## config.mk

```make
export PLATFORM = asap7
export DESIGN_NAME = booth_digit_sequencer
export DESIGN_NICKNAME = d
export VERILOG_FILES = /design/src/rtl/booth_digit_sequencer.sv
export SDC_FILE = /design/constraint.sdc
export NUM_CORES = 1
export LEC_CHECK = 0
export BUFFER_PORTS_ARGS = -buffer_cell BUFx3_ASAP7_75t_R
export CAP_MARGIN = 20
export CORE_ASPECT_RATIO = 0.5
export CORE_MARGIN = 0.5
export CORE_UTILIZATION = 52
export CORNER = TC
export CTS_BUF_LIST = BUFx2_ASAP7_75t_R
export DETAILED_ROUTE_END_ITERATION = 8
export PLACE_DENSITY = 0.9
export SYNTH_ARGS = -nofsm -noshare
export SYNTH_HDL_FRONTEND = slang
export SYNTH_SLANG_ARGS = --single-unit
```

## constraint.sdc

```tcl
# times in ps, capacitances in fF
create_clock -name clk -period 285 [get_ports clk]
set_clock_uncertainty 15 [all_clocks]
set_input_delay 28.5 -clock clk [delete_from_list [all_inputs] [get_ports clk]]
set_output_delay 28.5 -clock clk [all_outputs]
set_load 1 [all_outputs]
```

## src/rtl/booth_digit_sequencer.sv

```systemverilog
// booth_digit_sequencer
//   Feeds the Booth-encoded dynamic-alignment MAC/accumulator. Each accepted
//   (activation, weight) request is split into radix-4 Booth windows, LSB
//   first, one per cycle, while the activation is held steady. The block also
//   produces the accumulator controls: enable, clear, end-of-product (nep) and
//   the save-slot index (ep_count). At a neuron boundary it waits out the
//   accumulator pipeline before it pulses done.
//
//   Optional feature macro: REG_OUT_EN
//     When defined, pe_in, w_win, sign_ex_en, pe_ena, acc_clear, nep, ep_count
//     and done pass through one extra register stage, so they arrive one cycle
//     later. in_ready, busy and ep_ovf keep their timing.
//
//   Ports
//     clk, rst       clock; asynchronous active-low reset
//     in_valid/ready request handshake
//     in_act         4-bit activation
//     in_wgt         WGT_W-bit signed weight
//     in_last        request is the final product of the neuron
//     in_sext        activation is signed
//     pe_in          activation sent to the MAC
//     w_win          Booth window {b(2k+1), b(2k), b(2k-1)}
//     sign_ex_en     latched in_sext
//     pe_ena         MAC/accumulator enable
//     acc_clear      accumulator clear pulse
//     nep            high on the final digit of each product
//     ep_count       save-slot index of the current product
//     busy           sequencer not idle
//     done           one-cycle pulse when a neuron completes
//     ep_ovf         sticky: a product was issued beyond EP_MAX
module booth_digit_sequencer #(
  parameter int unsigned WGT_W     = 8,
  parameter int unsigned EP_MAX    = 8,
  parameter int unsigned FLUSH_CYC = 2
) (
  input  logic             clk,
  input  logic             rst,
  input  logic             in_valid,
  output logic             in_ready,
  input  logic [3:0]       in_act,
  input  logic [WGT_W-1:0] in_wgt,
  input  logic             in_last,
  input  logic             in_sext,
  output logic [3:0]       pe_in,
  output logic [2:0]       w_win,
  output logic             sign_ex_en,
  output logic             pe_ena,
  output logic             acc_clear,
  output logic             nep,
  output logic [3:0]       ep_count,
  output logic             busy,
  output logic             done,
  output logic             ep_ovf
);

  localparam int unsigned ND  = WGT_W / 2;
  localparam int unsigned KW  = (ND > 1) ? $clog2(ND) : 1;
  localparam int unsigned FW  = (FLUSH_CYC > 1) ? $clog2(FLUSH_CYC) : 1;
  localparam int unsigned EPW = 4;

  localparam logic [KW-1:0]  K_LAST = KW'(ND - 1);
  localparam logic [FW-1:0]  F_LAST = FW'(FLUSH_CYC - 1);
  localparam logic [EPW-1:0] EP_TOP = EPW'(EP_MAX);

  typedef enum logic [2:0] {
    S_IDLE,
    S_CLR,
    S_RUN,
    S_FLUSH,
    S_DONE
  } state_t;

  // Booth window k of w, with an implicit zero below bit 0.
  function automatic logic [2:0] booth_win(input logic [WGT_W-1:0] w,
                                           input logic [KW-1:0]    k);
    logic [WGT_W:0] ext;
    ext = {w, 1'b0};
    return 3'(ext >> {k, 1'b0});
  endfunction

  state_t           state_q, state_d;
  logic [KW-1:0]    k_q, k_d;
  logic [FW-1:0]    fl_q, fl_d;
  logic [3:0]       act_q, act_d;
  logic [WGT_W-1:0] wgt_q, wgt_d;
  logic             last_q, last_d;
  logic             sext_q, sext_d;
  logic             first_q, first_d;
  logic [EPW-1:0]   ep_q, ep_d;
  logic             full_q, full_d;
  logic             ovf_q, ovf_d;

  logic             in_ready_q, in_ready_d;
  logic [2:0]       win_q, win_d;
  logic             pe_ena_q, pe_ena_d;
  logic             acc_clear_q, acc_clear_d;
  logic             nep_q, nep_d;
  logic             busy_q, busy_d;
  logic             done_q, done_d;

  logic             accept;
  logic             take;

  assign accept = in_valid && in_ready_q;

  // Next state, request latch and slot bookkeeping.
  always_comb begin
    state_d = state_q;
    k_d     = k_q;
    fl_d    = fl_q;
    act_d   = act_q;
    wgt_d   = wgt_q;
    last_d  = last_q;
    sext_d  = sext_q;
    first_d = first_q;
    ep_d    = ep_q;
    full_d  = full_q;
    ovf_d   = ovf_q;
    take    = 1'b0;

    case (state_q)
      S_IDLE: begin
        if (accept) begin
          take    = 1'b1;
          first_d = 1'b0;
          k_d     = '0;
          // Slot index already pinned at the top: this product overflows.
          if (full_q) ovf_d = 1'b1;
          state_d = first_q ? S_CLR : S_RUN;
        end
      end
      S_CLR: begin
        state_d = S_RUN;
      end
      S_RUN: begin
        if (k_q == K_LAST) begin
          if (last_q) begin
            state_d = S_FLUSH;
            fl_d    = '0;
          end else begin
            if (ep_q == EP_TOP) full_d = 1'b1;
            else                ep_d   = ep_q + EPW'(1);
            if (accept) begin
              // Back-to-back product: restart the digit counter, no bubble.
              take = 1'b1;
              k_d  = '0;
              if (ep_q == EP_TOP) ovf_d = 1'b1;
            end else begin
              state_d = S_IDLE;
            end
          end
        end else begin
          k_d = k_q + KW'(1);
        end
      end
      S_FLUSH: begin
        if (fl_q == F_LAST) begin
          state_d = S_DONE;
          ep_d    = '0;
          full_d  = 1'b0;
          first_d = 1'b1;
        end else begin
          fl_d = fl_q + FW'(1);
        end
      end
      S_DONE: begin
        state_d = S_IDLE;
      end
      default: begin
        state_d = S_IDLE;
      end
    endcase

    if (take) begin
      act_d  = in_act;
      wgt_d  = in_wgt;
      last_d = in_last;
      sext_d = in_sext;
    end
  end

  // Registered outputs decoded from the next state so they line up with it.
  always_comb begin
    in_ready_d  = (state_d == S_IDLE) ||
                  ((state_d == S_RUN) && (k_d == K_LAST) && !last_d);
    pe_ena_d    = (state_d == S_RUN) || (state_d == S_FLUSH);
    acc_clear_d = (state_d == S_CLR);
    nep_d       = (state_d == S_RUN) && (k_d == K_LAST);
    busy_d      = (state_d != S_IDLE);
    done_d      = (state_d == S_DONE);
    win_d       = win_q;
    if (state_d == S_RUN)       win_d = booth_win(wgt_d, k_d);
    else if (state_d != S_IDLE) win_d = 3'b000;
  end

  // State and output registers.
  always_ff @(posedge clk or negedge rst) begin
    if (!rst) begin
      state_q     <= S_IDLE;
      k_q         <= '0;
      fl_q        <= '0;
      act_q       <= '0;
      wgt_q       <= '0;
      last_q      <= 1'b0;
      sext_q      <= 1'b0;
      first_q     <= 1'b1;
      ep_q        <= '0;
      full_q      <= 1'b0;
      ovf_q       <= 1'b0;
      in_ready_q  <= 1'b0;
      win_q       <= '0;
      pe_ena_q    <= 1'b0;
      acc_clear_q <= 1'b0;
      nep_q       <= 1'b0;
      busy_q      <= 1'b0;
      done_q      <= 1'b0;
    end else begin
      state_q     <= state_d;
      k_q         <= k_d;
      fl_q        <= fl_d;
      act_q       <= act_d;
      wgt_q       <= wgt_d;
      last_q      <= last_d;
      sext_q      <= sext_d;
      first_q     <= first_d;
      ep_q        <= ep_d;
      full_q      <= full_d;
      ovf_q       <= ovf_d;
      in_ready_q  <= in_ready_d;
      win_q       <= win_d;
      pe_ena_q    <= pe_ena_d;
      acc_clear_q <= acc_clear_d;
      nep_q       <= nep_d;
      busy_q      <= busy_d;
      done_q      <= done_d;
    end
  end

  assign in_ready = in_ready_q;
  assign busy     = busy_q;
  assign ep_ovf   = ovf_q;

`ifdef REG_OUT_EN
  logic [3:0] pe_in_o_q;
  logic [2:0] w_win_o_q;
  logic       sext_o_q;
  logic       pe_ena_o_q;
  logic       acc_clear_o_q;
  logic       nep_o_q;
  logic [3:0] ep_o_q;
  logic       done_o_q;

  // Extra retiming stage on everything the accumulator sees.
  always_ff @(posedge clk or negedge rst) begin
    if (!rst) begin
      pe_in_o_q     <= '0;
      w_win_o_q     <= '0;
      sext_o_q      <= 1'b0;
      pe_ena_o_q    <= 1'b0;
      acc_clear_o_q <= 1'b0;
      nep_o_q       <= 1'b0;
      ep_o_q        <= '0;
      done_o_q      <= 1'b0;
    end else begin
      pe_in_o_q     <= act_q;
      w_win_o_q     <= win_q;
      sext_o_q      <= sext_q;
      pe_ena_o_q    <= pe_ena_q;
      acc_clear_o_q <= acc_clear_q;
      nep_o_q       <= nep_q;
      ep_o_q        <= ep_q;
      done_o_q      <= done_q;
    end
  end

  assign pe_in      = pe_in_o_q;
  assign w_win      = w_win_o_q;
  assign sign_ex_en = sext_o_q;
  assign pe_ena     = pe_ena_o_q;
  assign acc_clear  = acc_clear_o_q;
  assign nep        = nep_o_q;
  assign ep_count   = ep_o_q;
  assign done       = done_o_q;
`else
  assign pe_in      = act_q;
  assign w_win      = win_q;
  assign sign_ex_en = sext_q;
  assign pe_ena     = pe_ena_q;
  assign acc_clear  = acc_clear_q;
  assign nep        = nep_q;
  assign ep_count   = ep_q;
  assign done       = done_q;
`endif

endmodule

```

## asap7_excerpts/config.mk

```make
# Excerpt of asap7/config.mk
# A value set with ?= is a default, which the design's own settings replace.
export DONT_USE_CELLS          = *x1p*_ASAP7* *xp*_ASAP7*
export DONT_USE_CELLS          += SDF* ICG*
export IO_PLACER_H             ?= M4
export IO_PLACER_V             ?= M5
export PLACE_DENSITY ?= 0.60
export MIN_ROUTING_LAYER       ?= M2
export MIN_CLK_ROUTING_LAYER   ?= M4
export MAX_ROUTING_LAYER       ?= M7
```

## asap7_excerpts/tech.lef

```lef
# Excerpt of asap7/lef/asap7_tech_1x_201209.lef
LAYER M1
  TYPE ROUTING ;
  DIRECTION VERTICAL ;
  PITCH 0.036 ;
  WIDTH 0.018 ;
END M1
LAYER M2
  TYPE ROUTING ;
  DIRECTION HORIZONTAL ;
  WIDTH 0.018 ;
  PITCH 0.045 0.036 ;
END M2
LAYER M3
  TYPE ROUTING ;
  DIRECTION VERTICAL ;
  PITCH 0.036 ;
  WIDTH 0.018 ;
END M3
LAYER M4
  TYPE ROUTING ;
  DIRECTION HORIZONTAL ;
  PITCH 0.048 ;
  WIDTH 0.024 ;
END M4
LAYER M5
  TYPE ROUTING ;
  DIRECTION VERTICAL ;
  PITCH 0.048 ;
  WIDTH 0.024 ;
END M5
LAYER M6
  TYPE ROUTING ;
  DIRECTION HORIZONTAL ;
  PITCH 0.064 ;
  WIDTH 0.032 ;
END M6
LAYER M7
  TYPE ROUTING ;
  DIRECTION VERTICAL ;
  PITCH 0.064 ;
  WIDTH 0.032 ;
  TYPE ROUTING ;
  DIRECTION VERTICAL ;
END M7
# Excerpt of asap7/lef/asap7sc7p5t_28_R_1x_220121a.lef
SITE asap7sc7p5t
  CLASS CORE ;
  SIZE 0.054 BY 0.270 ;
END asap7sc7p5t
```

## asap7_excerpts/setRC.tcl

```tcl
# Excerpt of asap7/setRC.tcl
# Resistance in kohm and capacitance in fF, per um of wire. Final timing uses extracted values instead.
set_layer_rc -layer M2 -resistance 4.62311E-02 -capacitance 1.84542E-01
set_layer_rc -layer M3 -resistance 3.63251E-02 -capacitance 1.53955E-01
set_layer_rc -layer M4 -resistance 2.03083E-02 -capacitance 1.89434E-01
set_layer_rc -layer M5 -resistance 1.93005E-02 -capacitance 1.71593E-01
set_layer_rc -layer M6 -resistance 1.18619E-02 -capacitance 1.76146E-01
set_layer_rc -layer M7 -resistance 1.25311E-02 -capacitance 1.47030E-01
set_wire_rc -signal -resistance 3.23151E-02 -capacitance 1.73323E-01
set_wire_rc -clock -resistance 5.13971E-02 -capacitance 1.44549E-01
```

## asap7_excerpts/cells.lib

```liberty
/* Parts of the Liberty data used for synthesis and timing (excerpt, values as in the source). It
   holds, for a selection of cell families, the type with the most total area after synthesis of run
   1. Some cells of the worst setup path after synthesis of run 1 are included. Some of that path's
   arcs have their delay table, with only the index points near the path's slews and loads. Where
   several tables fit an arc's edges, the slowest sets its delay; tables that set no delay on this
   path are left out. Further tables are examples, with their first few index points only. Units and
   nominal conditions, the same in each file, are given once. Other cells, attributes and tables are
   omitted. */
/* asap7/lib/NLDM/asap7sc7p5t_AO_RVT_TT_nldm_211120.lib.gz */
library (asap7sc7p5t_AO_RVT_TT_nldm_211120) {
  delay_model : table_lookup;
  capacitive_load_unit (1,ff);
  leakage_power_unit : "1pW";
  time_unit : "1ps";
  voltage_unit : "1V";
  nom_temperature : 25;
  nom_voltage : 0.7;
  operating_conditions (PVT_0P7V_25C) {
    process : 1;
    temperature : 25;
    voltage : 0.7;
  }
  lu_table_template (delay_template_7x7_x1) {
    variable_1 : input_net_transition;
    variable_2 : total_output_net_capacitance;
  }
  cell (AO21x1_ASAP7_75t_R) {
    area : 0.08748;
    leakage_power () {
      value : 121.333;
    }
    pin (Y) {
      direction : output;
      function : "(A1 * A2) + (B)";
    }
    pin (A1) {
      direction : input;
      capacitance : 0.556025;
      rise_capacitance : 0.556025;
      fall_capacitance : 0.547479;
    }
    pin (A2) {
      direction : input;
      capacitance : 0.57002;
      rise_capacitance : 0.57002;
      fall_capacitance : 0.56961;
    }
    pin (B) {
      direction : input;
      capacitance : 0.570737;
      rise_capacitance : 0.56451;
      fall_capacitance : 0.570737;
    }
  }
  cell (AO32x1_ASAP7_75t_R) {
    area : 0.11664;
    pin (Y) {
      direction : output;
      function : "(A1 * A2 * A3) + (B1 * B2)";
      timing () {
        related_pin : "A3";
        timing_sense : positive_unate;
        timing_type : combinational;
        when : "(A1 * A2 * B1 * !B2)";
        cell_rise (delay_template_7x7_x1) {
          index_1 ("10, 20, 40");
          index_2 ("0.72, 1.44, 2.88");
          values ( \
            "24.0355, 27.7982, 34.2898", \
            "25.7983, 29.5538, 36.0521", \
            "28.7988, 32.5942, 39.1622" \
          );
        }
      }
    }
    pin (A1) {
      direction : input;
      capacitance : 0.502399;
      rise_capacitance : 0.498511;
      fall_capacitance : 0.502399;
    }
    pin (A2) {
      direction : input;
      capacitance : 0.416872;
      rise_capacitance : 0.416872;
      fall_capacitance : 0.413182;
    }
    pin (A3) {
      direction : input;
      capacitance : 0.465327;
      rise_capacitance : 0.465327;
      fall_capacitance : 0.461051;
    }
    pin (B1) {
      direction : input;
      capacitance : 0.443051;
      rise_capacitance : 0.443051;
      fall_capacitance : 0.443037;
    }
    pin (B2) {
      direction : input;
      capacitance : 0.401133;
      rise_capacitance : 0.401133;
      fall_capacitance : 0.395474;
    }
  }
}
/* asap7/lib/NLDM/asap7sc7p5t_INVBUF_RVT_TT_nldm_220122.lib.gz */
library (asap7sc7p5t_INVBUF_RVT_TT_nldm_211120) {
  lu_table_template (delay_template_7x7_x1) {
    variable_1 : input_net_transition;
    variable_2 : total_output_net_capacitance;
  }
  cell (BUFx6f_ASAP7_75t_R) {
    area : 0.1458;
    pin (Y) {
      direction : output;
      function : "A";
      timing () {
        related_pin : "A";
        timing_sense : positive_unate;
        timing_type : combinational;
        cell_rise (delay_template_7x7_x1) {
          index_1 ("10, 20, 40");
          index_2 ("5.76, 11.52, 23.04");
          values ( \
            "18.8364, 23.095, 31.0416", \
            "22.1322, 26.3731, 34.3126", \
            "27.1907, 31.4782, 39.4574" \
          );
        }
      }
    }
    pin (A) {
      direction : input;
      capacitance : 1.20287;
      rise_capacitance : 1.20169;
      fall_capacitance : 1.20287;
    }
  }
  cell (INVx1_ASAP7_75t_R) {
    area : 0.04374;
    leakage_power () {
      value : 51.1588;
    }
    pin (Y) {
      direction : output;
      function : "!A";
    }
    pin (A) {
      direction : input;
      capacitance : 0.619928;
      rise_capacitance : 0.619928;
      fall_capacitance : 0.619647;
    }
  }
}
/* asap7/lib/NLDM/asap7sc7p5t_OA_RVT_TT_nldm_211120.lib.gz */
library (asap7sc7p5t_OA_RVT_TT_nldm_211120) {
  lu_table_template (delay_template_7x7_x1) {
    variable_1 : input_net_transition;
    variable_2 : total_output_net_capacitance;
  }
  cell (OA21x2_ASAP7_75t_R) {
    area : 0.10206;
    leakage_power () {
      value : 177.822;
    }
    pin (Y) {
      direction : output;
      function : "(A1 * B) + (A2 * B)";
    }
    pin (A1) {
      direction : input;
      capacitance : 0.554684;
      rise_capacitance : 0.547145;
      fall_capacitance : 0.554684;
    }
    pin (A2) {
      direction : input;
      capacitance : 0.584891;
      rise_capacitance : 0.583924;
      fall_capacitance : 0.584891;
    }
    pin (B) {
      direction : input;
      capacitance : 0.572654;
      rise_capacitance : 0.572654;
      fall_capacitance : 0.565111;
    }
  }
  cell (OAI21x1_ASAP7_75t_R) {
    area : 0.11664;
    pin (Y) {
      direction : output;
      function : "(!A1 * !A2) + (!B)";
      timing () {
        related_pin : "B";
        timing_sense : negative_unate;
        timing_type : combinational;
        when : "(!A1 * A2)";
        cell_rise (delay_template_7x7_x1) {
          index_1 ("10, 20");
          index_2 ("0.72, 1.44");
          values ( \
            "7.60253, 9.22537", \
            "10.0604, 12.2765" \
          );
        }
      }
    }
    pin (A1) {
      direction : input;
      capacitance : 1.1124;
      rise_capacitance : 1.1124;
      fall_capacitance : 1.09705;
    }
    pin (A2) {
      direction : input;
      capacitance : 0.952497;
      rise_capacitance : 0.952497;
      fall_capacitance : 0.952422;
    }
    pin (B) {
      direction : input;
      capacitance : 1.25069;
      rise_capacitance : 1.24855;
      fall_capacitance : 1.25069;
    }
  }
}
/* asap7/lib/NLDM/asap7sc7p5t_SEQ_RVT_TT_nldm_220123.lib */
library (asap7sc7p5t_SEQ_RVT_TT_nldm_220123) {
  power_lut_template (passive_power_template_7x1) {
    variable_1 : input_transition_time;
  }
  cell (DFFASRHQNx1_ASAP7_75t_R) {
    area : 0.37908;
    leakage_power () {
      value : 288.555;
    }
    pin (QN) {
      direction : output;
      function : "IQN";
    }
    pin (CLK) {
      direction : input;
      capacitance : 0.462899;
      rise_capacitance : 0.462899;
      fall_capacitance : 0.461096;
      internal_power () {
        when : "(!D * !RESETN * !SETN * !QN)";
        rise_power (passive_power_template_7x1) {
          index_1 ("5, 10, 20");
          values ( \
            "0.267014, 0.264108, 0.259228" \
          );
        }
      }
    }
    pin (D) {
      direction : input;
      capacitance : 0.561679;
      rise_capacitance : 0.561679;
      fall_capacitance : 0.558755;
    }
    pin (RESETN) {
      direction : input;
      capacitance : 0.73979;
      rise_capacitance : 0.73979;
      fall_capacitance : 0.737324;
    }
    pin (SETN) {
      direction : input;
      capacitance : 1.07945;
      rise_capacitance : 1.07724;
      fall_capacitance : 1.07945;
    }
    ff (IQN,IQNN) {
      clear : "!SETN";
      clocked_on : "CLK";
      next_state : "!D";
      preset : "!RESETN";
    }
  }
}
/* asap7/lib/NLDM/asap7sc7p5t_SIMPLE_RVT_TT_nldm_211120.lib.gz */
library (asap7sc7p5t_SIMPLE_RVT_TT_nldm_211120) {
  lu_table_template (delay_template_7x7_x1) {
    variable_1 : input_net_transition;
    variable_2 : total_output_net_capacitance;
  }
  cell (AND3x1_ASAP7_75t_R) {
    area : 0.08748;
    pin (Y) {
      direction : output;
      function : "(A * B * C)";
      timing () {
        related_pin : "C";
        timing_sense : positive_unate;
        timing_type : combinational;
        cell_rise (delay_template_7x7_x1) {
          index_1 ("10, 20");
          index_2 ("0.72, 1.44, 2.88");
          values ( \
            "24.2844, 28.0267, 34.4878", \
            "26.0358, 29.7683, 36.2138" \
          );
        }
      }
    }
    pin (A) {
      direction : input;
      capacitance : 0.589755;
      rise_capacitance : 0.589102;
      fall_capacitance : 0.589755;
    }
    pin (B) {
      direction : input;
      capacitance : 0.553015;
      rise_capacitance : 0.553015;
      fall_capacitance : 0.541101;
    }
    pin (C) {
      direction : input;
      capacitance : 0.55229;
      rise_capacitance : 0.55229;
      fall_capacitance : 0.539277;
    }
  }
}
```

Word level (Yosys, flattened, before mapping)
Cells that the tools add are included.
{"block": "word_totals", "in_bits": 17, "elab_cells": 101, "out_inout_bits": 19, "reg_bits": 36}
{"block": "op_classes", "addsub": 3, "shift": 1, "reduce_logical": 18, "n_eq_ne": 19, "mux": 42}
{"op": "$mux 3", "n": 7}
{"op": "$mux 1", "n": 18}
{"op": "$ne 2x2->1 const B", "n": 9}
{"op": "$mux 4", "n": 4}
{"op": "$eq 3x2->1 const B", "n": 4}
{"op": "$pmux 3 s4", "n": 1}
{"op": "$pmux 1 s2", "n": 5}
{"op": "$reduce_and 5->1", "n": 2}
{"op": "$shr 9x3->3", "n": 1}
{"op": "$mux 2", "n": 4}
{"op": "$mux 8", "n": 1}
{"op": "$pmux 4 s2", "n": 1}
{"op": "$reduce_bool 2->1", "n": 4}
{"op": "$reduce_and 7->1", "n": 1}
{"op": "$eq 3x1->1 const B", "n": 2}
{"op": "$logic_not 3->1", "n": 2}
{"op": "$reduce_and 3->1", "n": 2}
{"op": "$add 4x1->4 const B", "n": 1}
{"op": "$eq 2x2->1 const B", "n": 2}
{"op": "$eq 4x4->1 const B", "n": 1}
{"op": "$pmux 2 s2", "n": 1}
{"op": "$eq 3x3->1 const B", "n": 1}
{"op": "$logic_and 1x1->1", "n": 3}
{"op": "$reduce_bool 3->1", "n": 1}
{"op": "4 further kinds", "n": 5}

Logic depth before layout (Yosys ltp)
Gate-level depths: netlist of run 1.
{"block": "depth", "depth_word": 9, "ltp_mapped": 8}

Least setup slack after synthesis of run 1
OpenSTA, ideal clock, no wires.
{"block": "synth_path", "kind": "register to register", "startpoint": "register, netlist name done", "endpoint": "register win_q[2] (netlist: w_win[2])", "synth_period_minus_slack_ps": 283.1, "path_slack_ps": 1.9, "required_ps": 248.1, "path_stages_with_launch": 9, "t_arrival_ps": 246.1, "cell_sequence": "DFFASRHQNx1 -> BUFx6f -> AND2x4 -> AND3x1 -> BUFx6f -> NAND2x1 -> OA211x2 -> OAI21x1 -> AO32x1"}
{"element": "to (signal assigned)", "line": "230", "rtl": "win_q <= win_d;"}
{"element": "to (decl)", "line": "94", "rtl": "logic [2:0] win_q, win_d;"}

Worst setup path in the final report of run 1
{"block": "layout_path", "startpoint": "register k_q[1]", "endpoint": "register in_ready_q (netlist: in_ready)"}
{"block": "layout_between", "elab_chain_cells": 8}
{"element": "from (decl)", "line": "82", "rtl": "logic [KW-1:0] k_q, k_d;"}
{"element": "from (signal assigned)", "line": "219", "rtl": "k_q <= k_d;"}
{"element": "branches (longest 3 deep; another with $add 2x1->2)"}
{"element": "$pmux 2 s2 *", "line": "121", "rtl": "case (state_q)"}
{"element": "via k_d[1]", "line": "82"}
{"element": "$eq 2x2->1 *"}
{"element": "$logic_and 1x1->1 *"}
{"element": "via nep_d", "line": "97", "rtl": "logic nep_q, nep_d;"}
{"element": "$logic_and 1x1->1 *", "line": "185", "rtl": "((state_d == S_RUN) && (k_d == K_LAST) && !last_d);"}
{"element": "$logic_or 1x1->1 *", "line": "184", "rtl": "in_ready_d = (state_d == S_IDLE) ||"}
{"element": "via in_ready_d", "line": "93", "rtl": "logic in_ready_q, in_ready_d;"}
{"element": "to (signal assigned)", "line": "229", "rtl": "in_ready_q <= in_ready_d;"}
{"element": "to (decl)", "line": "93"}
Mark *: on every way through the listed nets, which the timed path passes.
A chain may end at the register's enable or synchronous reset.

The excerpt's cells in the synthesized netlist of run 1
{"cell": "DFFASRHQNx1", "n": 34, "total_area_um2": 12.889}
{"cell": "AO21x1", "n": 22, "total_area_um2": 1.925}
{"cell": "INVx1", "n": 30, "total_area_um2": 1.312}
{"cell": "OA21x2", "n": 12, "total_area_um2": 1.225}
{"cell": "AND3x1", "n": 11, "total_area_um2": 0.962}
{"cell": "OAI21x1", "n": 7, "total_area_um2": 0.816}
{"cell": "BUFx6f", "n": 4, "total_area_um2": 0.583}
{"cell": "AO32x1", "n": 4, "total_area_um2": 0.467}
{"cell": "types not in the excerpt (28)", "n": 61, "total_area_um2": 6.415}
{"cell": "total", "n": 185, "total_area_um2": 26.594}

Worst setup path after synthesis of run 1, arc by arc
OpenSTA, ideal clock, no wires.
{"block": "synth_launch", "kind": "register to register", "launch_clk_at_ps": 0.0}
{"cell": "DFFASRHQNx1", "arc": "CLK -> QN", "edges": "rise -> rise", "in_slew_ps": 0.0, "fanout": 1, "load_fF": 1.20, "cell_delay_ps": 53.0}
{"cell": "BUFx6f", "arc": "A -> Y", "edges": "rise -> rise", "in_slew_ps": 23.9, "fanout": 8, "load_fF": 6.87, "cell_delay_ps": 23.9}
{"cell": "AND2x4", "arc": "B -> Y", "edges": "rise -> rise", "in_slew_ps": 14.7, "fanout": 5, "load_fF": 3.72, "cell_delay_ps": 22.7}
{"cell": "AND3x1", "arc": "C -> Y", "edges": "rise -> rise", "in_slew_ps": 14.3, "fanout": 1, "load_fF": 1.20, "cell_delay_ps": 27.5}
{"cell": "BUFx6f", "arc": "A -> Y", "edges": "rise -> rise", "in_slew_ps": 17.1, "fanout": 9, "load_fF": 5.89, "cell_delay_ps": 21.3}
{"cell": "NAND2x1", "arc": "A -> Y", "edges": "rise -> fall", "in_slew_ps": 13.1, "fanout": 7, "load_fF": 5.61, "cell_delay_ps": 23.7}
{"cell": "OA211x2", "arc": "A2 -> Y", "edges": "fall -> fall", "in_slew_ps": 40.2, "fanout": 1, "load_fF": 1.25, "cell_delay_ps": 42.0}
{"cell": "OAI21x1", "arc": "B -> Y", "edges": "fall -> rise", "in_slew_ps": 14.9, "fanout": 1, "load_fF": 0.47, "cell_delay_ps": 8.1}
{"cell": "AO32x1", "arc": "A3 -> Y", "edges": "rise -> rise", "in_slew_ps": 13.6, "fanout": 1, "load_fF": 0.56, "cell_delay_ps": 23.8}
{"block": "synth_capture", "t_arrival_ps": 246.1, "required_ps": 248.1, "path_slack_ps": 1.9}

==> run metrics, run 1 <==
Cell Pwr Density=23600 mW/mm^2; Leakage=28.1 nW; Antenna Violating Nets Remaining=0; violated checks=negative setup slack; status=finished, violations left; floorplan core area=48.8 sq um; Startpoint Class=flop; H-tree Lvls=2; RSZ-0062 raised after global routing=true; Synth top cells by count=DFFASRHQNx1, INVx1, AO21x1, OA21x2, AND3x1; Final Setup Violations=4; grt total ovfl=0; Seq/Total Area, Yosys=0.485; clock tree sinks=34; Peak VDD IR=0.00887 V; Async S/R FF share, synth=1.00; DR DRC count=0; Setup WS post-layout=-8.19 ps; synthesis-to-finish area growth=37.4%; pin count of the biggest net entering global routing=35; reg2reg setup slack=-8 ps; fmax=3410 MHz; via count=2189; GPL Wtd Cong=0.550; Slew Limit Fails=0; CP bufs+invs=2; cells along the critical path=BUFx3 > OA21x2 > AO21x1 > AOI21x1 > BUFx6f > AND3x2 > AO21x2; Max Cap Viol=0; synthesized flop and latch total=34; Ys Warns=1; slowest stage delay, CP=82 ps; Net count, final=318; fin util=0.749; R2R depth=7; CTS Buffer Depth=2; reg2reg start=k_q[1]; DR vias/cell=6.48; period utilisation layout=1.03; vias in the first global route=2054; Die Wd=11.1 um; Die ar.=67.3 sq um; Filler Cell Count=233; dominant synthesized flop cell=DFFASRHQNx1; Slew @ Worst Pin=153 ps; Critical Path AT=316 ps; Initial Util=0.545; Storage cell area=12.9 sq um; drt first pass iters=3; Port Buf Inserts=35; shortest period the worst path allows=293 ps; # IOs=36; 1st-iter DRT viols=39; wire per inst=1.67 um; largest area contributor in the netlist=DFFASRHQNx1; Crit Path Category=reg2reg; Die H=6.06 um; # rows=18; Crit path required time=307 ps; Critical Path Slowest Stage Cell=DFFASRHQNx1; Critical Path End=in_ready; Crit path depth=7; Netlist Area Pre-Place=26.6 sq um; Critical path origin=k_q[1]; gr usage total=0.105; synth top area cells=DFFASRHQNx1, AO21x1, INVx1; fraction of layout cells with a size suffix above 1=0.457; count leader, synth=DFFASRHQNx1; final wirelength=564 um; critical path endpoint category=flop; Mapped Avg Cell Area=0.144 sq um; Worst Hold Class=in2reg; dpl hpwl=375 um; clock root cell=BUFx2; CP delay by family, top=compound AO/OA/AOI/OAI gates; multi-input logic area=11.7 sq um; worst-path fanout max=5; synth unique cells=36; Num CTS Buffers=5; CTS tree=built; Fin. Hold Viols=0; Synth top area share=0.485; first-pass GRT wire length=877 um; R2R Path End=in_ready; CTS clk-pin slew, worst paths=32 ps; dpl ws=-7.19 ps; slew margin rel.=0.521; Ant. Diodes=0; Post-Syn Instances=185; Skew-Pair Late Insertion Delay=53 ps
-- layout make-up --
type / instances / share of cell area
well taps: 36 / 0.0287
clock buffers: 6 / 0.0120
clock inverters: 2 / 0.00319
repair buffers: 83 / 0.198
inverters: 34 / 0.0447
multi-input cells: 109 / 0.320
tie cells: 34 / 0.0407
flip-flops and latches: 34 / 0.353
-- repair_timing --
action	in CTS	in global routing
hold buffers	17	4
hold endpoints to repair	45	4
pin swaps	13	5
endpoints found under the setup margin	4	6
setup buffers	4	5
gates resized for setup	8	2
-- placed cells by master (no fill, tap or decap), types with 2 or more instances in the layout --
master	netlist	final
OR5x1	2	2
AND3x4	0	2
AND3x1	11	9
AOI21x1	3	3
TIEHIx1	1	34
BUFx6f	4	5
NOR2x1	3	3
OR3x2	1	2
AND4x1	4	4
INVx2	2	6
AO21x2	1	2
AO211x2	2	2
AO32x1	4	4
AND2x2	9	9
OA211x2	2	2
OR3x1	9	8
DFFASRHQNx1	34	34
AO21x1	22	21
NAND2x2	1	2
NAND2x1	6	5
INVx1	30	28
OA21x2	12	12
BUFx3	1	57
OAI21x1	7	7
BUFx2	2	27
-- worst register-to-register path: cells and delay by family, from the launching register on --
kind	cells	stage delay [ps]
simple gates	1	29
compound gates	4	96
flops	1	82
buf+inv	2	57
-- layer usage --
layer | vias to the layer above | routed length [um] | GRT usage | share of wire
M6 | 0 | 0 | 0 | 0
M5 | 0 | 23 | 0.0426 | 0.041
M1 | 826 | - | - | -
M2 | 1164 | 188 | 0.235 | 0.33
M4 | 32 | 71 | 0.0337 | 0.13
M3 | 167 | 281 | 0.208 | 0.50
M7 | - | 0 | 0 | 0
-- state kept, by name, summed over array words and instances, names as in the netlist --
signal	count
full_q	1
fl_q	1
pe_in	4
ep_ovf	1
busy	1
done	1
state_q	2
k_q	2
last_q	1
nep	1
w_win	3
acc_clear	1
first_q	1
in_ready	1
ep_count	4
wgt_q	8
sign_ex_en	1
-- power breakdown --
part           switching, mW  internal (mW)  total [mW]  leakage (nW)
sequential            0.0415          0.220       0.262          5.80
combinational          0.247          0.283       0.531          21.8
clock                 0.0478         0.0230      0.0708         0.512
-- through the flow --
step	total power, mW	area [sq um]	hold WS, ps	instances	TNS (ps)
2_1_floorplan	0.603	28.0	-13.2	218	0
3_3_place_gp	0.721	33.1	30.9	300	-3.93
3_5_place_dp	0.728	33.1	31.5	300	-20.9
4_1_cts	0.827	35.6	1.83	329	-1.61
5_1_grt	0.891	36.6	-0.0117	338	-36.2
6_report	0.863	36.6	2.52	338	-18.8
-- kinds of logic (layout without fill, tap and decap cells) --
group | Yosys count | after routing | share of synthesized area
flip-flops | 34 | 34 | 0.485
AND/OR/NAND/NOR | 50 | 50 | 0.177
AO/OA/AOI/OAI | 59 | 59 | 0.246
buffers and inverters | 41 | 125 | 0.0910
other | 1 | 34 | 0.00164
-- how the worst min path moves through the flow --
stage | startpoint | endpoint | slack [ps] | depth (start not counted)
3_5_place_dp | rst | pe_in[2] | 32 | 1
5_1_grt | in_act[2] | pe_in[2] | -0.01 | 4
4_1_cts | in_act[1] | pe_in[1] | 2 | 4
3_3_place_gp | rst | pe_in[2] | 31 | 1
2_1_floorplan | rst | first_q | -13 | 0
6_report | in_act[2] | pe_in[2] | 3 | 4
Power figures use the tool's default switching activity.
==> inputs of run 2 (changes only) <==
==> constraint.sdc (replaced) <==
# times in ps, capacitances in fF
create_clock -name clk -period 285 [get_ports clk]
set_clock_uncertainty 15 [all_clocks]
set_input_delay 42.75 -clock clk [delete_from_list [all_inputs] [get_ports clk]]
set_output_delay 42.75 -clock clk [all_outputs]
set_load 1 [all_outputs]
==> run 2 against run 1 <==
Net effect:
- the run still ends with negative setup slack unresolved
- global-route usage hardly changed
- non-clock buffer count is 9 lower
- critical path depth unchanged
- maximum frequency is 0.51% higher
- final area is 2.0% lower
- worst hold slack better by 0.72 ps
- register-to-register slack barely moved
- critical endpoint unchanged
- largest power group unchanged
- highest routed layer unchanged
==> run metrics, run 2 (synthesis results as in run 1) <==
M3 wire len=269 um (-4.3%); Slew @ Worst Pin=72.1 ps (-81.0 ps); floorplan core area=48.8 sq um (unchanged); dpl hpwl=375 um (unchanged); Placed Area=33.1 sq um (unchanged); Final Setup Violations=4 (unchanged); Sw Share=0.391 (+0.000721); most flop-heavy register=wgt_q; final instance area=35.8 sq um (-2.0%); cells along the critical path=BUFx3 > OA21x2 > AO21x1 > AOI21x1 > BUFx6f > AND3x2 > AO21x2; via count=2170 (-0.87%); Skew-Pair Late Insertion Delay=53 ps (about the same); wire per inst=1.67 um (-0.18%); Ant. Diodes=0 (unchanged); violated checks=negative setup slack; H-tree Lvls=2 (unchanged); gr usage total=0.105 (about the same); Crit path depth=7 (unchanged); Slew Limit Fails=0 (unchanged); Reg power frac=0.307 (+0.004); CTS clk-pin slew, worst paths=33 ps (+2 ps); Initial Util=0.545 (unchanged); # IOs=36 (unchanged); # rows=18 (unchanged); Cell Pwr Density=23800 mW/mm^2 (+0.57%); R2R depth=7 (unchanged); fin util=0.734 (-0.0149); Startpoint Class=flop; Worst Hold Class=in2async; slowest stage delay, CP=81 ps (about the same); period utilisation layout=1.02 (-0.00519); shortest period the worst path allows=292 ps (-1.48 ps); WL M4=60 um (-15%); Die H=6.06 um (unchanged); most common cell after layout, fill and taps aside=BUFx3; Comb pwr share=0.609 (-0.006); Net Sw Power=0.333 mW (-1.3%); Crit path required time=307 ps (about the same); GPL Wtd Cong=0.550 (unchanged); Max Cap Viol=0 (unchanged); Crit Path Category=reg2reg; synthesis-to-finish area growth=34.7%; max reg flops=8 (unchanged); Port Buf Inserts=35 (unchanged); Critical Path AT=314 ps (-2 ps); clock root cell=BUFx2; Num CTS Buffers=5 (unchanged); 1st-iter DRT viols=33 (-15%); clock network power share=0.083 (about the same); Antenna Violating Nets Remaining=0 (unchanged); vias in the first global route=2030 (-1.2%); most frequent cells in the layout=BUFx3, DFFASRHQNx1, TIEHIx1; Die ar.=67.3 sq um (unchanged); DR DRC count=0 (unchanged); worst-path fanout max=5 (unchanged); Die Wd=11.1 um (unchanged); RSZ-0062 raised after global routing=true; clock tree sinks=34 (unchanged); status=finished, violations left; grt total ovfl=0 (unchanged); fmax=3430 MHz (+0.51%); Net count, final=309 (-2.8%); Fin. Hold Viols=0 (unchanged); top sig layer=M5; CTS Buffer Depth=2 (unchanged); fraction of layout cells with a size suffix above 1=0.440 (-0.0167); pin count of the biggest net entering global routing=23 (-34%); Peak VDD IR=0.00896 V (+1.0%); final wirelength=548 um (-2.8%); CTS tree=built; Leakage=27.4 nW (-2.7%); CP delay by family, top=compound AO/OA/AOI/OAI gates; first-pass GRT wire length=874 um (-0.34%); critical path endpoint category=flop; DRT M2 WL=196 um (+4.3%); Critical Path Slowest Stage Cell=DFFASRHQNx1; Setup WS post-layout=-6.71 ps (+1.48 ps); DR vias/cell=6.60 (+1.8%); CP bufs+invs=2 (unchanged); drt first pass iters=2 (-1); slew margin rel.=0.775 (+0.253); Internal=0.518 mW (-1.6%)
## run 2: cell count changes in the layout (fill, tap and decap cells not counted)
cell	delta
BUFx2	-8
BUFx6f	-1
## run 2: per-stage QoR
stage | setup TNS [ps] | hold slack [ps] | power [mW] | setup slack (ps) | instances
after CTS | -1.61 | 0.297 | 0.826 | -0.841 | 324
final | -18.2 | 3.24 | 0.851 | -6.71 | 329
after floorplan | 0 | 1.08 | 0.603 | 1.92 | 218
after global placement | -3.93 | 45.1 | 0.721 | -3.77 | 300
after detailed placement | -20.9 | 45.8 | 0.728 | -7.19 | 300
after global routing | -37.0 | 1.39 | 0.879 | -10.7 | 329
## run 2: cell type report
class                           count  area, sq um
Clock buffer                        6        0.437
Fill cell                         246         13.0
Sequential cell                    34         12.9
Timing Repair Buffer               74         6.52
Inverter                           34         1.63
Tap cell                           36         1.05
Clock inverter                      2        0.117
Tie cell                           34         1.49
Multi-Input combinational cell    109         11.7
## run 2: worst min-delay path, delay by kind of cell
kind / cells / cell delay [ps]
buf+inv: 3 / 65
## run 2: power by group through the flow
| stage | combinational (mW) | sequential (mW) | clock, mW |
|---|---|---|---|
| after floorplan | 0.344 | 0.259 | 0 |
| after global placement | 0.457 | 0.264 | 0 |
| after detailed placement | 0.463 | 0.265 | 0 |
| after CTS | 0.494 | 0.261 | 0.0708 |
| after global routing | 0.538 | 0.264 | 0.0764 |
| final | 0.518 | 0.262 | 0.0708 |
## run 2: what timing repair did
item,CTS,global route
pin swaps,13,3
resized for setup,8,2
hold buffers,12,1
setup buffers,4,4
setup endpoints to repair,4,6
endpoints found under the hold margin,43,1
## run 2: worst paths after layout
kind	endpoint	slack, ps	startpoint
max	in_ready	-7	k_q[1]
min	wgt_q[7]	3	rst
max reg2reg	in_ready	-7	k_q[1]
min reg2reg	ep_ovf	51	ep_ovf
max in group asynchronous	wgt_q[3]	176	rst
min in group clk	wgt_q[5]	6	in_wgt[5]
## run 2: metal layers
| metal | up-vias | track usage |
|---|---|---|
| M3 | 168 | 0.210 |
| M6 | 0 | 0 |
| M1 | 808 | - |
| M4 | 32 | 0.0331 |
| M2 | 1162 | 0.234 |
| M7 | - | 0 |
| M5 | 0 | 0.0412 |
==> inputs of run 3 (changes only) <==
- GPL_TIMING_DRIVEN: unset -> 0
==> run 3 against run 2 <==
Net effect:
- the run still ends with negative setup slack unresolved
- total power shrank 5.2%
- core utilization shrank 2.6 points
- clock power decreased by 1%
- non-clock buffer count is 14 lower
- maximum frequency decreased by 1.3%
- worst hold slack got worse by 0.40 ps
- worst setup slack worse by 4.0 ps
- critical path depth is 1 lower
- routed wire length is 6.2% lower
- sequential cell count stayed put
- combinational power decreased by 8.1%
- critical endpoint unchanged
- highest routed layer unchanged
==> run metrics, run 3 (synthesis results as in run 1) <==
dpl ws=-12.9 ps (-5.67 ps); Crit Path Category=reg2reg; Startpoint Class=flop; Comb pwr share=0.590 (-0.019); pin count of the biggest net entering global routing=29 (+26%); first-pass GRT wire length=851 um (-2.6%); CTS tree=built; drt first pass iters=4 (+2); clock root cell=BUFx2; reg2reg start=state_q[0]; Antenna Violating Nets Remaining=0 (unchanged); DR vias/cell=6.70 (+1.5%); R2R Path End=in_ready; DR DRC count=0 (unchanged); Design Power=0.807 mW (-5.2%); floorplan core area=48.8 sq um (unchanged); Fin. Hold Viols=0 (unchanged); Filler Cell Count=222 (-9.8%); fmax=3380 MHz (-1.3%); Setup WS post-layout=-10.7 ps (-3.97 ps); worst-path fanout max=4 (-1); most flop-heavy register=wgt_q; reg2reg setup slack=-11 ps (-4 ps); wire per inst=1.63 um (-2.0%); most common cell after layout, fill and taps aside=BUFx3; vias in the first global route=1943 (-4.3%); period utilisation layout=1.04 (+0.0139); Num CTS Buffers=5 (unchanged); clock network power share=0.087 (+0.004); Worst Hold Class=in2reg; Sw Share=0.400 (+0.00941); CTS clk-pin slew, worst paths=31 ps (-2 ps); fin util=0.708 (-0.0257); Die ar.=67.3 sq um (unchanged); Critical Path AT=320 ps (+6 ps); Slew @ Worst Pin=85.3 ps (+13.2 ps); grt total ovfl=0 (unchanged); Final Setup Violations=4 (unchanged); Cell Pwr Density=23300 mW/mm^2 (-1.7%); synthesis-to-finish area growth=30.0%; Crit path required time=310 ps (+3 ps); gr usage total=0.101 (-0.00459); Reg power frac=0.323 (+0.016); H-tree Lvls=2 (unchanged); final wirelength=514 um (-6.2%); Slew Limit Fails=0 (unchanged); status=finished, violations left; shortest period the worst path allows=296 ps (+3.97 ps); Initial Util=0.545 (unchanged); RSZ-0062 raised after global routing=true; WHS Endpoint=wgt_q[7]; clock tree sinks=34 (unchanged); min-delay src=in_wgt[7]; GPL Wtd Cong=0.559 (+1.6%); fraction of layout cells with a size suffix above 1=0.398 (-0.0424); max reg flops=8 (unchanged); Ant. Diodes=0 (unchanged); R2R depth=6 (-1); most frequent cells in the layout=BUFx3, DFFASRHQNx1, TIEHIx1; Finished Layout Cells=315 (-4.3%); Net count, final=295 (-4.5%); Internal=0.484 mW (-6.6%); critical path endpoint category=flop; 1st-iter DRT viols=33 (unchanged); Peak VDD IR=0.00800 V (-11%); Cells after DPL=289 (-3.7%); Placed Area=32.1 sq um (-2.8%); hold depth=3; # IOs=36 (unchanged); Hold WS=2.84 ps (-0.399 ps); Max Cap Viol=0 (unchanged); dpl hpwl=356 um (-4.9%); CTS Buffer Depth=2 (unchanged); violated checks=negative setup slack; slew margin rel.=0.733 (-0.0413); Net Sw Power=0.323 mW (-2.9%); via count=2109 (-2.8%); # rows=18 (unchanged); Leakage=25.5 nW (-6.6%); Total Neg Setup Slack=-30.1 ps (-11.9 ps); final instance area=34.6 sq um (-3.5%); Die H=6.06 um (unchanged); Skew-Pair Late Insertion Delay=53 ps (about the same); Die Wd=11.1 um (unchanged); Port Buf Inserts=35 (unchanged)
-- run 3: worst max path at each step --
stage,start,cells after the start,endpoint
global route,state_q[0],6,in_ready
detailed placement,k_q[0],8,w_win[2]
floorplan,done,8,w_win[2]
CTS,state_q[0],6,in_ready
global placement,k_q[0],8,w_win[2]
finish,state_q[0],6,in_ready
-- run 3: cell type report --
cell class,count,area (sq um),share of cell area
tie cells,34,1.49,0.0430
plain buffers,7,0.962,0.0278
clock buffers,6,0.437,0.0127
repair buffers,53,4.46,0.129
clock inverters,2,0.117,0.00337
inverters,34,1.62,0.0468
flip-flops and latches,34,12.9,0.373
well taps,36,1.05,0.0304
multi-input cells,109,11.5,0.334
-- run 3: what timing repair did --
item,in CTS,in global routing
pin swaps,10,6
endpoints found under the setup margin,15,5
setup buffers,6,0
resized for setup,8,1
hold buffers,11,1
endpoints found under the hold margin,42,1
-- run 3: worst max-delay path, stage by stage, from the launching register on --
cell and delay (ps):
DFFASRHQNx1 84, INVx1 32, AO31x2 31, AO221x1 31, AND3x1 35, AND3x2 32
AO21x2 21
-- run 3: per-layer routing --
| layer | part of all wire | vias up | global-route usage | wire length (um) |
|---|---|---|---|---|
| M1 | - | 780 | - | - |
| M2 | 0.35 | 1145 | 0.229 | 181 |
| M3 | 0.51 | 158 | 0.207 | 261 |
| M4 | 0.11 | 26 | 0.0277 | 56 |
| M5 | 0.029 | 0 | 0.0297 | 15 |
| M6 | 0 | 0 | 0 | 0 |
| M7 | 0 | - | 0 | 0 |
-- run 3: power groups by stage --
stage / Clock, mW / Sequential, mW / Combinational (mW)
floorplan: 0 / 0.259 / 0.344
global placement: 0 / 0.263 / 0.427
detailed placement: 0 / 0.265 / 0.433
CTS: 0.0707 / 0.260 / 0.471
global route: 0.0741 / 0.264 / 0.496
finish: 0.0701 / 0.261 / 0.476
